### config.mk
export PLATFORM = asap7
export DESIGN_NAME = conv_scheduler
export DESIGN_NICKNAME = d
export VERILOG_FILES = /design/src/rtl/conv_pkg.sv /design/src/rtl/conv_pos_counter.sv /design/src/rtl/conv_scheduler.sv
export SDC_FILE = /design/constraint.sdc
export NUM_CORES = 1
export LEC_CHECK = 0
export BUFFER_PORTS_ARGS = -buffer_cell BUFx2_ASAP7_75t_R
export CAP_MARGIN = 20
export CELL_PAD_IN_SITES_DETAIL_PLACEMENT = 1
export CELL_PAD_IN_SITES_GLOBAL_PLACEMENT = 1
export CORE_MARGIN = 1
export CORE_UTILIZATION = 30
export CORNER = BC
export DETAILED_ROUTE_END_ITERATION = 8
export GPL_ROUTABILITY_DRIVEN = 0
export PLACE_DENSITY_LB_ADDON = 0.15
export SLEW_MARGIN = 20
export SYNTH_ARGS = -nofsm -noshare
export SYNTH_HDL_FRONTEND = slang
export SYNTH_SLANG_ARGS = --single-unit
export TNS_END_PERCENT = 5
### constraint.sdc
# times in ps, capacitances in fF
create_clock -name clk -period 290 [get_ports clk]
set_clock_uncertainty 20 [all_clocks]
set_input_delay 72.5 -clock clk [delete_from_list [all_inputs] [get_ports clk]]
set_output_delay 72.5 -clock clk [all_outputs]
set_load 2 [all_outputs]
### src/rtl/conv_pkg.sv
// Shared definitions for the convolution scheduler: default image geometry,
// FSM state encoding and a width helper.
package conv_pkg;

  localparam int DEF_IMAGE_WIDTH  = 128;
  localparam int DEF_IMAGE_HEIGHT = 128;
  localparam int DEF_FILTER_SIZE  = 3;

  typedef logic [2:0] state_t;

  localparam state_t ST_IDLE     = 3'd0;
  localparam state_t ST_LOAD     = 3'd1;
  localparam state_t ST_CONV     = 3'd2;
  localparam state_t ST_WRITE    = 3'd3;
  localparam state_t ST_SHIFT    = 3'd4;
  localparam state_t ST_NEXT_ROW = 3'd5;
  localparam state_t ST_DONE     = 3'd6;

  // Keeps degenerate sizes (n <= 1) at a legal one-bit width.
  function automatic int cnt_width(input int n);
    return (n > 1) ? $clog2(n) : 1;
  endfunction

endpackage

### src/rtl/conv_pos_counter.sv
// Output-pixel position tracker: row/column counters plus the linear write
// address, advanced incrementally so no multiplier is needed.
module conv_pos_counter
  import conv_pkg::*;
#(
  parameter int OUT = 126,
  parameter int CW  = cnt_width(OUT),
  parameter int AW  = cnt_width(OUT * OUT)
) (
  input  logic          clk,
  input  logic          rst,
  input  logic          clear,
  input  logic          col_inc,
  input  logic          row_inc,
  output logic [CW-1:0] row_count,
  output logic [CW-1:0] col_count,
  output logic [AW-1:0] wr_addr
);

  localparam logic [CW-1:0] LAST = CW'(OUT - 1);

  logic [CW-1:0] row_q, col_q;
  logic [AW-1:0] addr_q;

  // Moving to the next row from column OUT-1 lands on (row+1)*OUT, which is
  // exactly one past the previous address, so both moves add one.
  always_ff @(posedge clk or negedge rst) begin
    if (!rst) begin
      row_q  <= '0;
      col_q  <= '0;
      addr_q <= '0;
    end else if (clear) begin
      row_q  <= '0;
      col_q  <= '0;
      addr_q <= '0;
    end else if (row_inc && (row_q < LAST)) begin
      row_q  <= row_q + 1'b1;
      col_q  <= '0;
      addr_q <= addr_q + 1'b1;
    end else if (col_inc && (col_q < LAST)) begin
      col_q  <= col_q + 1'b1;
      addr_q <= addr_q + 1'b1;
    end
  end

  assign row_count = row_q;
  assign col_count = col_q;
  assign wr_addr   = addr_q;

endmodule

### src/rtl/conv_scheduler.sv
// Frame sequencer for a sliding-window convolution datapath: walks every
// output pixel through load / convolve / write / shift handshakes.
module conv_scheduler
  import conv_pkg::*;
#(
  parameter int IMAGE_WIDTH  = DEF_IMAGE_WIDTH,
  parameter int IMAGE_HEIGHT = DEF_IMAGE_HEIGHT,
  parameter int FILTER_SIZE  = DEF_FILTER_SIZE,
  parameter int OUT          = IMAGE_HEIGHT - FILTER_SIZE + 1,
  localparam int CW          = cnt_width(OUT),
  localparam int AW          = cnt_width(OUT * OUT)
) (
  input  logic          clk,
  input  logic          rst,
  input  logic          start,
  input  logic          abort,
  input  logic          loaded,
  input  logic          window_valid,
  input  logic          result_valid,
  output logic          load_en,
  output logic          shift_en,
  output logic          conv_en,
  output logic          wr_en,
  output logic [AW-1:0] wr_addr,
  output logic [CW-1:0] row_count,
  output logic [CW-1:0] col_count,
  output logic [2:0]    state,
  output logic          busy,
  output logic          done
);

  if (IMAGE_WIDTH != IMAGE_HEIGHT) begin : g_bad_dims
    $error("conv_scheduler supports square images only");
  end

  localparam logic [CW-1:0] LAST = CW'(OUT - 1);

  state_t state_q, state_d;
  logic   clear, col_inc, row_inc;

  always_comb begin
    state_d = state_q;
    clear   = 1'b0;
    col_inc = 1'b0;
    row_inc = 1'b0;
    if (abort && (state_q != ST_IDLE)) begin
      state_d = ST_IDLE;
      clear   = 1'b1;
    end else begin
      case (state_q)
        ST_IDLE: begin
          if (start && !abort) begin
            state_d = ST_LOAD;
            clear   = 1'b1;
          end
        end
        ST_LOAD:  if (loaded)       state_d = ST_CONV;
        ST_CONV:  if (result_valid) state_d = ST_WRITE;
        ST_WRITE: begin
          if (col_count < LAST)      state_d = ST_SHIFT;
          else if (row_count < LAST) state_d = ST_NEXT_ROW;
          else                       state_d = ST_DONE;
        end
        ST_SHIFT: begin
          if (window_valid) begin
            state_d = ST_CONV;
            col_inc = 1'b1;
          end
        end
        ST_NEXT_ROW: begin
          state_d = ST_LOAD;
          row_inc = 1'b1;
        end
        ST_DONE: state_d = ST_IDLE;
        default: state_d = ST_IDLE;
      endcase
    end
  end

  // Strobes are decoded from the next state so they line up with state_q.
  always_ff @(posedge clk or negedge rst) begin
    if (!rst) begin
      state_q  <= ST_IDLE;
      load_en  <= 1'b0;
      conv_en  <= 1'b0;
      wr_en    <= 1'b0;
      shift_en <= 1'b0;
      done     <= 1'b0;
      busy     <= 1'b0;
    end else begin
      state_q  <= state_d;
      load_en  <= (state_d == ST_LOAD);
      conv_en  <= (state_d == ST_CONV);
      wr_en    <= (state_d == ST_WRITE);
      shift_en <= (state_d == ST_SHIFT);
      done     <= (state_d == ST_DONE);
      busy     <= (state_d != ST_IDLE);
    end
  end

  assign state = state_q;

  conv_pos_counter #(
    .OUT (OUT),
    .CW  (CW),
    .AW  (AW)
  ) u_pos (
    .clk       (clk),
    .rst       (rst),
    .clear     (clear),
    .col_inc   (col_inc),
    .row_inc   (row_inc),
    .row_count (row_count),
    .col_count (col_count),
    .wr_addr   (wr_addr)
  );

endmodule
==> metrics.log, run 1 <==
INFO  metric outcome = finished clean
INFO  metric grt_setup_unrepaired = false
INFO  metric grt_start_max_net_pins = 38
INFO  metric place_hpwl = 416 um
INFO  metric fillers = 614
INFO  metric cts-buffers-inserted = 5
INFO  metric drc_errors = 0
INFO  metric unique_masters_post_synth = 30
INFO  metric coreArea = 95.0 sq um
INFO  metric final.period_utilization = 89.3%
INFO  metric first_pass_iters = 2
INFO  metric totalWireLength = 551 um
INFO  metric path_max_fanout = 14
INFO  metric irDropWorstVdd = 0.00316 V
INFO  metric setup.worst_path.end_class = register
INFO  metric synth_top_cell_area_share = 48.5%
INFO  metric hold_fix_buffers_at_cts = 0
INFO  metric htree_num_levels = 2
INFO  metric final.hold.worst_slack = 23.3 ps
INFO  metric multi_input_comb_area = 12.3 sq um
INFO  metric postSynthRegisterBits = 37
INFO  metric route.detailed.vias_per_inst = 5.57
INFO  metric port-buffer-count = 43
INFO  metric die_width = 11.8 um
INFO  metric timing_hold_violations_final = 0
INFO  metric postCtsSetupRepairBufs = 0
INFO  metric cellPowerDensity = 13200 nW/um^2
INFO  metric setup_total_negative_slack = 0 ps
INFO  metric leading_post_synthesis_cells_by_instance_count = INVx1_ASAP7_75t_R (39), DFFASRHQNx1_ASAP7_75t_R (37), AND3x1_ASAP7_75t_R (21)
INFO  metric synth-seq-area-share = 48.5%
INFO  metric tritoncts_clock_tree = built
INFO  metric area_growth_syn_to_layout = 24.0%
INFO  metric vias = 2016
INFO  metric hold_class = reg -> reg
INFO  metric grt_pass1_vias = 2019
INFO  metric top_level_ports = 44
INFO  metric yosysTopAreaCell = DFFASRHQNx1_ASAP7_75t_R
INFO  metric groute.usage.overall = 5.10%
INFO  metric cts.root.buffer_cell = BUFx2_ASAP7_75t_R
INFO  metric layout_min_cycle_time = 259 ps
INFO  metric worst_ep_arrival_time = 265 ps
INFO  metric post-place-cells = 355
INFO  metric post_cts_sizing_count = 0
INFO  metric area.sequential = 14.0 sq um
INFO  metric synth_area_per_cell = 0.139 sq um
INFO  metric post_drt_wl_per_cell = 1.52 um
INFO  metric fraction_of_final_layout_cells_with_drive_strength_greater_than_1 = 32.1%
INFO  metric worst_ep_required_time = 296 ps
INFO  metric grt_first_pass_wirelength = 923 um
INFO  metric synthesis.instances = 208
INFO  metric synthArstFlopShare = 100%
INFO  metric slowest_delay = 68 ps
INFO  metric global_route.overflow_total = 0
INFO  metric die_y = 11.8 um
INFO  metric cell_chain_of_the_critical_path = INVx4 > OR4x1 > OA211x2 > AO21x2 > OAI21x1 > AND3x2
INFO  metric cp_slowest_cell = DFFASRHQNx1_ASAP7_75t_R
INFO  metric number_of_setup_violations_in_the_final_report = 0
INFO  metric ctsLongestPathBuffers = 2
INFO  metric maxCapViolations = 0
INFO  metric placementRows = 36
INFO  metric power.total = 0.472 mW
INFO  metric die_area = 140 sq um
INFO  metric path_clk_slew = 25 ps
INFO  metric timing_worst_setup_path_type = reg -> reg
INFO  metric total_leakage_power = 17.1 nW
INFO  metric initial_utilization = 30.4%
INFO  metric nNetsFinal = 297
INFO  metric clock_sinks = 37
INFO  metric fmax = 3860 MHz
INFO  metric post_layout_nonfiller_instances = 362
INFO  metric timing.slew.headroom = 60.5%
INFO  metric yosys.cell_count.top_type = INVx1_ASAP7_75t_R
INFO  metric slew_viol_final = 0
INFO  metric crit_path_start_kind = register
INFO  metric drt.antenna.violating_nets = 0
INFO  metric clock_latency = 38 ps
INFO  metric post_synth_main_area_contributors = DFFASRHQNx1_ASAP7_75t_R (49%), AND3x1_ASAP7_75t_R (6.4%), INVx1_ASAP7_75t_R (5.9%)
INFO  metric netlist_area = 28.9 sq um
INFO  metric drt_first_iter_violations = 54
INFO  metric yosysWarnings = 1
INFO  metric antenna-diode-count = 0
INFO  metric tightestPinTransition = 126 ps
INFO  metric synth_top_flop_cell = DFFASRHQNx1_ASAP7_75t_R
area by class of cell:
cell class / count / share of cell area [%]
Inverter: 41 / 5.17
Sequential cell: 37 / 39.1
Timing Repair Buffer: 45 / 9.24
Clock buffer: 7 / 1.71
Tap cell: 72 / 5.86
Tie cell: 37 / 4.52
Multi-Input combinational cell: 123 / 34.4
cell usage in the layout, fill, tap and decap left out:
cell type,synthesis,routed
AO21x1_ASAP7_75t_R,9,9
OAI22x1_ASAP7_75t_R,1,1
OR3x1_ASAP7_75t_R,13,13
NAND2x1_ASAP7_75t_R,10,10
XNOR2x2_ASAP7_75t_R,7,7
AND4x1_ASAP7_75t_R,2,2
AND3x2_ASAP7_75t_R,4,4
AND2x2_ASAP7_75t_R,13,13
INVx4_ASAP7_75t_R,1,1
OR2x2_ASAP7_75t_R,11,11
OA211x2_ASAP7_75t_R,1,1
OR5x1_ASAP7_75t_R,1,1
AO21x2_ASAP7_75t_R,1,1
OAI21x1_ASAP7_75t_R,9,9
AO221x1_ASAP7_75t_R,1,1
NOR2x1_ASAP7_75t_R,4,4
AOI211x1_ASAP7_75t_R,1,1
NAND2x2_ASAP7_75t_R,1,1
TIEHIx1_ASAP7_75t_R,1,37
OR4x1_ASAP7_75t_R,8,8
INVx2_ASAP7_75t_R,1,1
AND3x1_ASAP7_75t_R,21,21
XNOR2x1_ASAP7_75t_R,2,2
INVx1_ASAP7_75t_R,39,39
OA21x2_ASAP7_75t_R,1,1
BUFx8_ASAP7_75t_R,0,1
AOI21x1_ASAP7_75t_R,2,2
DFFASRHQNx1_ASAP7_75t_R,37,37
BUFx2_ASAP7_75t_R,2,49
BUFx3_ASAP7_75t_R,1,2
metal layers:
metal | vias up | routed length [um] | GRT usage, %
M1 | 790 | - | -
M7 | - | 0 | 0
M3 | 76 | 253 | 9.73
M6 | 0 | 0 | 0
M4 | 28 | 43 | 2.24
M2 | 1122 | 229 | 11.3
M5 | 0 | 25 | 1.93
per-stage QoR:
stage          utilization [%]  cell area [sq um]  worst slack (ps)
6_report                  37.7               35.8              31.0
5_1_grt                   37.7               35.8              24.8
4_1_cts                   37.7               35.8              31.4
3_5_place_dp              37.1               35.2              24.5
3_3_place_gp              37.1               35.2              26.1
2_1_floorplan                -               30.5              55.4
logic make-up (layout without fill, tap and decap cells):
logic type	after synthesis	in the layout	share of synthesized area, %
other cells	1	37	0.151
buf+inv	47	93	8.72
compound gates	26	26	9.88
simple gates	88	88	27.6
xor+xnor	9	9	5.09
flops	37	37	48.5
state kept, by name, summed over array words and instances (netlist names):
register / flops
busy: 1
conv_en: 1
done: 1
load_en: 1
shift_en: 1
state: 3
u_pos.col_count: 7
u_pos.row_count: 7
u_pos.wr_addr: 14
wr_en: 1
power breakdown:
part	switching [mW]	internal (mW)	total (mW)	leakage [nW]
clock	0.0614	0.0431	0.105	0.413
sequential	0.0240	0.151	0.175	3.75
combinational	0.112	0.0811	0.193	12.9
worst max-delay path, delay by kind of cell (launching register included):
| family | cells | cell delay [ps] |
|---|---|---|
| simple gates | 2 | 53 |
| compound gates | 3 | 90 |
| buf+inv | 1 | 13 |
| flops | 1 | 68 |
path summary, 6_finish.rpt:
check / slack, ps / startpoint / end / cells past startpoint
max in group asynchronous: 190 / rst / u_pos.col_count[2]$_DFFE_PN0P_ / 1
min in group asynchronous: 33 / rst / busy$_DFF_PN0_ / 1
worst min-delay path: 23 / u_pos.row_count[6]$_DFFE_PN0P_ / u_pos.row_count[6]$_DFFE_PN0P_ / 1
worst max-delay path: 31 / state[2]$_DFF_PN0_ / u_pos.wr_addr[10]$_DFFE_PN0P_ / 6
worst min register to register: 23 / u_pos.row_count[6]$_DFFE_PN0P_ / u_pos.row_count[6]$_DFFE_PN0P_ / 1
worst max register to register: 31 / state[2]$_DFF_PN0_ / u_pos.wr_addr[10]$_DFFE_PN0P_ / 6
(Power assumes the default switching activity.)
==> run 2, diff against run 1 <==
--- a/config.mk
+++ b/config.mk
@@ -14,6 +14,7 @@
 export CORNER = BC
 export DETAILED_ROUTE_END_ITERATION = 8
 export GPL_ROUTABILITY_DRIVEN = 0
+export GPL_TIMING_DRIVEN = 0
 export PLACE_DENSITY_LB_ADDON = 0.15
 export SLEW_MARGIN = 20
 export SYNTH_ARGS = -nofsm -noshare
==> metrics.log, run 2 (synthesis results as in run 1) <==
INFO  metric startpoint = state[1]$_DFF_PN0_
INFO  metric grt_setup_unrepaired = false
INFO  metric total_leakage_power = 17.7 nW (+3.5%)
INFO  metric cellPowerDensity = 13400 nW/um^2 (+1.6%)
INFO  metric largest_register_ffs = 14 (unchanged)
INFO  metric drc_errors = 0 (unchanged)
INFO  metric port-buffer-count = 43 (unchanged)
INFO  metric post-place-cells = 359 (+1.1%)
INFO  metric hold_fix_buffers_at_cts = 0 (unchanged)
INFO  metric layout_min_cycle_time = 247 ps (-12.1 ps)
INFO  metric setup.worst_path.end_class = register
INFO  metric layout.cells.most_common_list = BUFx2_ASAP7_75t_R (53), INVx1_ASAP7_75t_R (39), DFFASRHQNx1_ASAP7_75t_R (37), TIEHIx1_ASAP7_75t_R (37), AND3x1_ASAP7_75t_R (21)
INFO  metric htree_num_levels = 2 (unchanged)
INFO  metric fmax = 4050 MHz (+4.9%)
INFO  metric final.period_utilization = 85.1% (-4.2 points)
INFO  metric power.share.switching = 41.9% (+0.050 points)
INFO  metric die_y = 11.8 um (unchanged)
INFO  metric timing_hold_violations_final = 0 (unchanged)
INFO  metric post_drt_wl_per_cell = 1.54 um (+1.5%)
INFO  metric timing.rr.start = state[1]$_DFF_PN0_
INFO  metric area_growth_syn_to_layout = 25.6%
INFO  metric dp_slack = 31.0 ps (+6.48 ps)
INFO  metric worst_ep_arrival_time = 253 ps (-11 ps)
INFO  metric cell_chain_of_the_critical_path = NAND2x2 > OR4x1 > OA211x2 > BUFx6f > AO21x1 > NAND2x1 > AND3x2
INFO  metric antenna-diode-count = 0 (unchanged)
INFO  metric worstReg2RegEnd = u_pos.wr_addr[6]$_DFFE_PN0P_
INFO  metric slowest_delay = 64 ps (-4 ps)
INFO  metric whs_path_depth = 1 (unchanged)
INFO  metric global_route.overflow_total = 0 (unchanged)
INFO  metric placementRows = 36 (unchanged)
INFO  metric die_area = 140 sq um (unchanged)
INFO  metric postCtsSetupRepairBufs = 0 (unchanged)
INFO  metric ctsLongestPathBuffers = 2 (unchanged)
INFO  metric totalWireLength = 567 um (+2.9%)
INFO  metric worstPathBufferInverterCount = 1 (unchanged)
INFO  metric slew_viol_final = 0 (unchanged)
INFO  metric post_cts_sizing_count = 0 (unchanged)
INFO  metric drt_first_iter_violations = 44 (-19%)
INFO  metric timing.slew.headroom = 61.2% (+0.73 points)
INFO  metric tightestPinTransition = 124 ps (-2.34 ps)
INFO  metric nNetsFinal = 301 (+1.3%)
INFO  metric number_of_setup_violations_in_the_final_report = 0 (unchanged)
INFO  metric grt_first_pass_wirelength = 964 um (+4.4%)
INFO  metric critical_path_depth = 7 (+1)
INFO  metric cts.root.buffer_cell = BUFx2_ASAP7_75t_R
INFO  metric clock_sinks = 37 (unchanged)
INFO  metric crit_path_leading_delay_family = simple AND/OR/NAND/NOR gates
INFO  metric grt_start_max_net_pins = 38 (unchanged)
INFO  metric setup_slack = 43.1 ps (+12.1 ps)
INFO  metric top_level_ports = 44 (unchanged)
INFO  metric critical_path_capture_point = u_pos.wr_addr[6]$_DFFE_PN0P_
INFO  metric outcome = finished clean
INFO  metric coreArea = 95.0 sq um (unchanged)
INFO  metric first_pass_iters = 2 (unchanged)
INFO  metric vias = 2029 (+0.64%)
INFO  metric timing_worst_setup_path_type = reg -> reg
INFO  metric rr_worst_depth = 7 (+1)
INFO  metric power_frac_comb = 45.5% (+4.6 points)
INFO  metric internal-power = 0.283 mW (+2.8%)
INFO  metric die_width = 11.8 um (unchanged)
INFO  metric final.hold.worst_slack = 23.0 ps (-0.266 ps)
INFO  metric maxCapViolations = 0 (unchanged)
INFO  metric hold_class = reg -> reg
INFO  metric clock_latency = 38 ps (about the same)
INFO  metric utilization = 38.2% (+0.49 points)
INFO  metric crit_path_start_kind = register
INFO  metric irDropWorstVdd = 0.00343 V (+8.5%)
INFO  metric post_placement_cell_area = 35.7 sq um (+1.4%)
INFO  metric cp_slowest_cell = DFFASRHQNx1_ASAP7_75t_R
INFO  metric place_hpwl = 439 um (+5.6%)
INFO  metric fraction_of_final_layout_cells_with_drive_strength_greater_than_1 = 33.2% (+1.2 points)
INFO  metric setup_total_negative_slack = 0 ps (unchanged)
INFO  metric timing.hold.worst.start = u_pos.col_count[6]$_DFFE_PN0P_
INFO  metric drt.antenna.violating_nets = 0 (unchanged)
INFO  metric power.sequential.fraction = 34.5% (-2.4 points)
INFO  metric power.total = 0.486 mW (+2.9%)
INFO  metric initial_utilization = 30.4% (unchanged)
INFO  metric path_max_fanout = 10 (-4)
INFO  metric groute.usage.overall = 5.38% (+0.28 points)
INFO  metric worst_ep_required_time = 296 ps (about the same)
INFO  metric grt_pass1_vias = 2068 (+2.4%)
INFO  metric route.detailed.vias_per_inst = 5.53 (-0.73%)
INFO  metric cts-buffers-inserted = 5 (unchanged)
INFO  metric switchingPower = 0.204 mW (+3.0%)
INFO  metric layout_commonest_cell = BUFx2_ASAP7_75t_R
INFO  metric path_clk_slew = 23 ps (-2 ps)
INFO  metric post_layout_nonfiller_instances = 367 (+1.4%)
INFO  metric reg2reg_slack = 43 ps (+12 ps)
INFO  metric final_cell_area = 36.3 sq um (+1.3%)
INFO  metric p_clk_share = 20.0% (-2.1 points)
INFO  metric tritoncts_clock_tree = built
-- run 2: cell count changes in the layout (fill, tap and decap cells not counted) --
| cell | previous run | this run |
|---|---|---|
| BUFx3_ASAP7_75t_R | 2 | 1 |
| BUFx6f_ASAP7_75t_R | 0 | 3 |
| BUFx2_ASAP7_75t_R | 49 | 53 |
| BUFx8_ASAP7_75t_R | 1 | 0 |
-- run 2: how the worst min path moves through the flow --
stage                                endpoint
2_1_floorplan  u_pos.row_count[6]$_DFFE_PN0P_
5_1_grt        u_pos.col_count[6]$_DFFE_PN0P_
3_5_place_dp   u_pos.col_count[6]$_DFFE_PN0P_
3_3_place_gp   u_pos.col_count[6]$_DFFE_PN0P_
6_report       u_pos.col_count[6]$_DFFE_PN0P_
4_1_cts        u_pos.col_count[6]$_DFFE_PN0P_
-- run 2: metal layers --
| layer | GRT usage (%) | share of wire, % | vias to the layer above | wire length [um] |
|---|---|---|---|---|
| M2 | 12.1 | 42 | 1116 | 239 |
| M4 | 2.33 | 7.8 | 30 | 44 |
| M7 | 0 | 0 | - | 0 |
| M3 | 10.2 | 45 | 85 | 257 |
| M5 | 1.93 | 4.2 | 0 | 24 |
| M6 | 0 | 0 | 0 | 0 |
| M1 | - | - | 798 | - |
-- run 2: power groups by stage --
| stage | clock network [mW] | logic, mW | registers (mW) |
|---|---|---|---|
| floorplan | 0 | 0.173 | 0.170 |
| global placement | 0 | 0.223 | 0.172 |
| detailed placement | 0 | 0.223 | 0.172 |
| CTS | 0.102 | 0.224 | 0.168 |
| global route | 0.107 | 0.234 | 0.169 |
| finish | 0.0974 | 0.221 | 0.168 |
-- run 2: worst register-to-register path, stage by stage, from the launching register on --
cell and delay [ps]:
DFFASRHQNx1_ASAP7_75t_R 64, NAND2x2_ASAP7_75t_R 14, OR4x1_ASAP7_75t_R 32, OA211x2_ASAP7_75t_R 37, BUFx6f_ASAP7_75t_R 20, AO21x1_ASAP7_75t_R 20, NAND2x1_ASAP7_75t_R 9, AND3x2_ASAP7_75t_R 21
-- run 2: final cells by class --
cell class / count / area [sq um]
Sequential cell: 37 / 14.0
Tie cell: 37 / 1.62
Clock buffer: 8 / 0.583
Timing Repair Buffer: 43 / 3.13
Buffer: 6 / 0.671
Inverter: 41 / 1.85
Tap cell: 72 / 2.10
Multi-Input combinational cell: 123 / 12.3
Fill cell: 618 / 58.7
==> run 3, diff against run 2 <==
--- a/config.mk
+++ b/config.mk
@@ -19,5 +19,7 @@
 export SLEW_MARGIN = 20
 export SYNTH_ARGS = -nofsm -noshare
 export SYNTH_HDL_FRONTEND = slang
+export SYNTH_HIERARCHICAL = 1
+export SYNTH_MINIMUM_KEEP_SIZE = 0
 export SYNTH_SLANG_ARGS = --single-unit
 export TNS_END_PERCENT = 5
==> metrics.log, run 3 <==
INFO  metric maxCapViolations = 0 (unchanged)
INFO  metric timing.rr.start = state[0]$_DFF_PN0_
INFO  metric timing.slew.headroom = 61.3% (about the same)
INFO  metric outcome = finished clean
INFO  metric yosysWarnings = 33 (+32)
INFO  metric multi_input_comb_area = 14.3 sq um (+16%)
INFO  metric irDropWorstVdd = 0.00489 V (+42%)
INFO  metric area_growth_syn_to_layout = 25.8%
INFO  metric fmax = 3560 MHz (-12%)
INFO  metric coreArea = 101 sq um (+6.8%)
INFO  metric grt_pass1_vias = 2305 (+11%)
INFO  metric die_width = 12.2 um (+3.4%)
INFO  metric place_hpwl = 508 um (+16%)
INFO  metric leading_post_synthesis_cells_by_instance_count = INVx1_ASAP7_75t_R (43), DFFASRHQNx1_ASAP7_75t_R (37), AND2x2_ASAP7_75t_R (17)
INFO  metric number_of_setup_violations_in_the_final_report = 0 (unchanged)
INFO  metric initial_utilization = 30.9% (+0.45 points)
INFO  metric synthesis.instances = 226 (+8.7%)
INFO  metric area.sequential = 14.0 sq um (unchanged)
INFO  metric die_y = 12.2 um (+3.4%)
INFO  metric yosys.cell_count.top_type = INVx1_ASAP7_75t_R
INFO  metric grt_first_pass_wirelength = 1090 um (+13%)
INFO  metric post_synth_main_area_contributors = DFFASRHQNx1_ASAP7_75t_R (45%), INVx1_ASAP7_75t_R (6.0%), AND2x2_ASAP7_75t_R (4.7%)
INFO  metric setup_slack = 9.08 ps (-34.0 ps)
INFO  metric synth_area_per_cell = 0.139 sq um (-0.31%)
INFO  metric cellPowerDensity = 16600 nW/um^2 (+24%)
INFO  metric startpoint = state[0]$_DFF_PN0_
INFO  metric global_route.overflow_total = 0 (unchanged)
INFO  metric nNetsFinal = 321 (+6.6%)
INFO  metric die_area = 149 sq um (+6.9%)
INFO  metric power.share.switching = 41.5% (-0.34 points)
INFO  metric wl_m4 = 33 um (-25%)
INFO  metric path_max_fanout = 10 (unchanged)
INFO  metric fraction_of_final_layout_cells_with_drive_strength_greater_than_1 = 37.5% (+4.2 points)
INFO  metric route.detailed.vias_per_inst = 5.89 (+6.5%)
INFO  metric cts.root.buffer_cell = BUFx2_ASAP7_75t_R
INFO  metric power_frac_comb = 52.0% (+6.5 points)
INFO  metric total_leakage_power = 20.2 nW (+14%)
INFO  metric post_placement_cell_area = 38.2 sq um (+6.9%)
INFO  metric port-buffer-count = 43 (unchanged)
INFO  metric detailroute.wirelength.m3 = 334 um (+30%)
INFO  metric clock_latency = 39 ps (about the same)
INFO  metric slew_viol_final = 0 (unchanged)
INFO  metric clock_sinks = 37 (unchanged)
INFO  metric power.sequential.fraction = 26.3% (-8.2 points)
INFO  metric cell_chain_of_the_critical_path = BUFx6f > AND5x1 > OR2x2 > INVx4 > AO32x1 > BUFx6f > AO21x1 > OR3x4 > OAI21x1
INFO  metric timing_worst_setup_path_type = reg -> reg
INFO  metric fillers = 672 (+8.7%)
INFO  metric critical_path_capture_point = u_pos/wr_addr[10]$_DFFE_PN0P_
INFO  metric totalWireLength = 671 um (+18%)
INFO  metric cts-buffers-inserted = 5 (unchanged)
INFO  metric timing_hold_violations_final = 0 (unchanged)
INFO  metric unique_masters_post_synth = 38 (+27%)
INFO  metric synthArstFlopShare = 100% (unchanged)
INFO  metric synth-seq-area-share = 44.8% (-3.7 points)
INFO  metric p_clk_share = 21.6% (+1.6 points)
INFO  metric slowest_delay = 46 ps (-18 ps)
INFO  metric ctsLongestPathBuffers = 2 (unchanged)
INFO  metric placementRows = 37 (+2.8%)
INFO  metric antenna-diode-count = 0 (unchanged)
INFO  metric netlist_area = 31.3 sq um (+8.3%)
INFO  metric switchingPower = 0.272 mW (+34%)
INFO  metric post_drt_wl_per_cell = 1.72 um (+12%)
INFO  metric worst_ep_arrival_time = 287 ps (+34 ps)
INFO  metric rr_worst_depth = 9 (+2)
INFO  metric power.total = 0.655 mW (+35%)
INFO  metric largest_register_ffs = 14 (unchanged)
INFO  metric postSynthRegisterBits = 37 (unchanged)
INFO  metric critical-path-top-cell-by-count = BUFx6f_ASAP7_75t_R
INFO  metric worstReg2RegEnd = u_pos/wr_addr[10]$_DFFE_PN0P_
INFO  metric drt_first_iter_violations = 98 (+120%)
INFO  metric final.period_utilization = 96.9% (+12 points)
INFO  metric timing.hold.worst.start = u_pos/wr_addr[2]$_DFFE_PN0P_
INFO  metric cp_slowest_cell = DFFASRHQNx1_ASAP7_75t_R
INFO  metric hold_class = reg -> reg
INFO  metric htree_num_levels = 2 (unchanged)
INFO  metric final_cell_area = 39.4 sq um (+8.6%)
INFO  metric grt_start_max_net_pins = 38 (unchanged)
INFO  metric groute.usage.overall = 5.71% (+0.33 points)
INFO  metric reg2reg_slack = 9 ps (-34 ps)
INFO  metric synth_top_cell_area_share = 44.8% (-3.7 points)
INFO  metric utilization = 38.9% (+0.64 points)
INFO  metric yosysTopAreaCell = DFFASRHQNx1_ASAP7_75t_R
INFO  metric worst_ep_required_time = 296 ps (about the same)
INFO  metric drt.antenna.violating_nets = 0 (unchanged)
INFO  metric dp_slack = -37.7 ps (-68.7 ps)
INFO  metric layout_commonest_cell = BUFx2_ASAP7_75t_R
INFO  metric layout.cells.most_common_list = BUFx2_ASAP7_75t_R (51), INVx1_ASAP7_75t_R (43), DFFASRHQNx1_ASAP7_75t_R (37), TIEHIx1_ASAP7_75t_R (37), AND2x2_ASAP7_75t_R (17)
INFO  metric post_layout_nonfiller_instances = 389 (+6.0%)
INFO  metric tightestPinTransition = 124 ps (-0.152 ps)
INFO  metric post-place-cells = 378 (+5.3%)
INFO  metric setup.worst_path.end_class = register
INFO  metric internal-power = 0.383 mW (+35%)
INFO  metric layout_min_cycle_time = 281 ps (+34.0 ps)
INFO  metric first_pass_iters = 3 (+1)
INFO  metric routedLengthm2 = 272 um (+14%)
INFO  metric tritoncts_clock_tree = built
INFO  metric vias = 2290 (+13%)
INFO  metric crit_path_start_kind = register
INFO  metric drc_errors = 0 (unchanged)
INFO  metric path_clk_slew = 27 ps (+3 ps)
INFO  metric synth_top_flop_cell = DFFASRHQNx1_ASAP7_75t_R
INFO  metric top_level_ports = 44 (unchanged)
run 3: worst max-delay path, delay by kind of cell (launching register included):
| family | cells | cell delay, ps |
|---|---|---|
| AND/OR/NAND/NOR | 3 | 91 |
| AO/OA/AOI/OAI | 3 | 56 |
| buffers and inverters | 3 | 48 |
| flip-flops | 1 | 46 |
run 3: layer usage:
metal	track usage (%)	share of wire (%)	up-vias
M4	1.90	4.9	35
M5	2.13	4.6	0
M1	-	-	885
M7	0	0	-
M3	11.5	50	91
M2	12.5	41	1279
M6	0	0	0
run 3: power by group through the flow:
| stage | clock network [mW] | registers, mW | logic [mW] |
|---|---|---|---|
| after floorplan | 0 | 0.175 | 0.263 |
| after global placement | 0 | 0.177 | 0.323 |
| after detailed placement | 0 | 0.177 | 0.324 |
| after CTS | 0.144 | 0.173 | 0.330 |
| after global routing | 0.150 | 0.175 | 0.359 |
| final | 0.142 | 0.172 | 0.341 |
run 3: through the flow:
stage	TNS, ps	hold WS (ps)
after CTS	0	25.0
after detailed placement	-127	24.5
after global routing	-0.0976	26.1
after global placement	-124	23.9
final	0	25.1
after floorplan	0	22.1
run 3: timing repair:
item | 4_1_cts | 5_1_grt
resized for setup | 0 | 2
hold buffers | 0 | 0
setup endpoints to repair | 1 | 1
cloned | 0 | 0
setup buffers | 1 | 2
pin swaps | 1 | 2
run 3: logic make-up (layout without fill, tap and decap cells):
group,Yosys count,count (layout),synth area share [%]
buf+inv,53,107,9.26
flops,37,37,44.8
simple gates,86,86,26.7
xor+xnor,10,10,5.17
compound gates,38,38,13.8
other cells,2,37,0.279
run 3: layout make-up:
| cell class | instances | share of cell area [%] |
|---|---|---|
| plain buffers | 6 | 1.85 |
| clock buffers | 8 | 2.29 |
| well taps | 74 | 5.48 |
| flip-flops and latches | 37 | 35.6 |
| repair buffers | 46 | 8.62 |
| multi-input cells | 134 | 36.3 |
| inverters | 47 | 5.77 |
| tie cells | 37 | 4.11 |
run 3: how the worst min path moves through the flow:
stage	end	slack, ps	cells past startpoint
after floorplan	u_pos/row_count[6]$_DFFE_PN0P_	22	1
after global placement	u_pos/row_count[6]$_DFFE_PN0P_	24	1
after detailed placement	u_pos/row_count[6]$_DFFE_PN0P_	24	1
after CTS	u_pos/row_count[6]$_DFFE_PN0P_	25	1
after global routing	busy$_DFF_PN0_	26	3
final	u_pos/wr_addr[2]$_DFFE_PN0P_	25	1
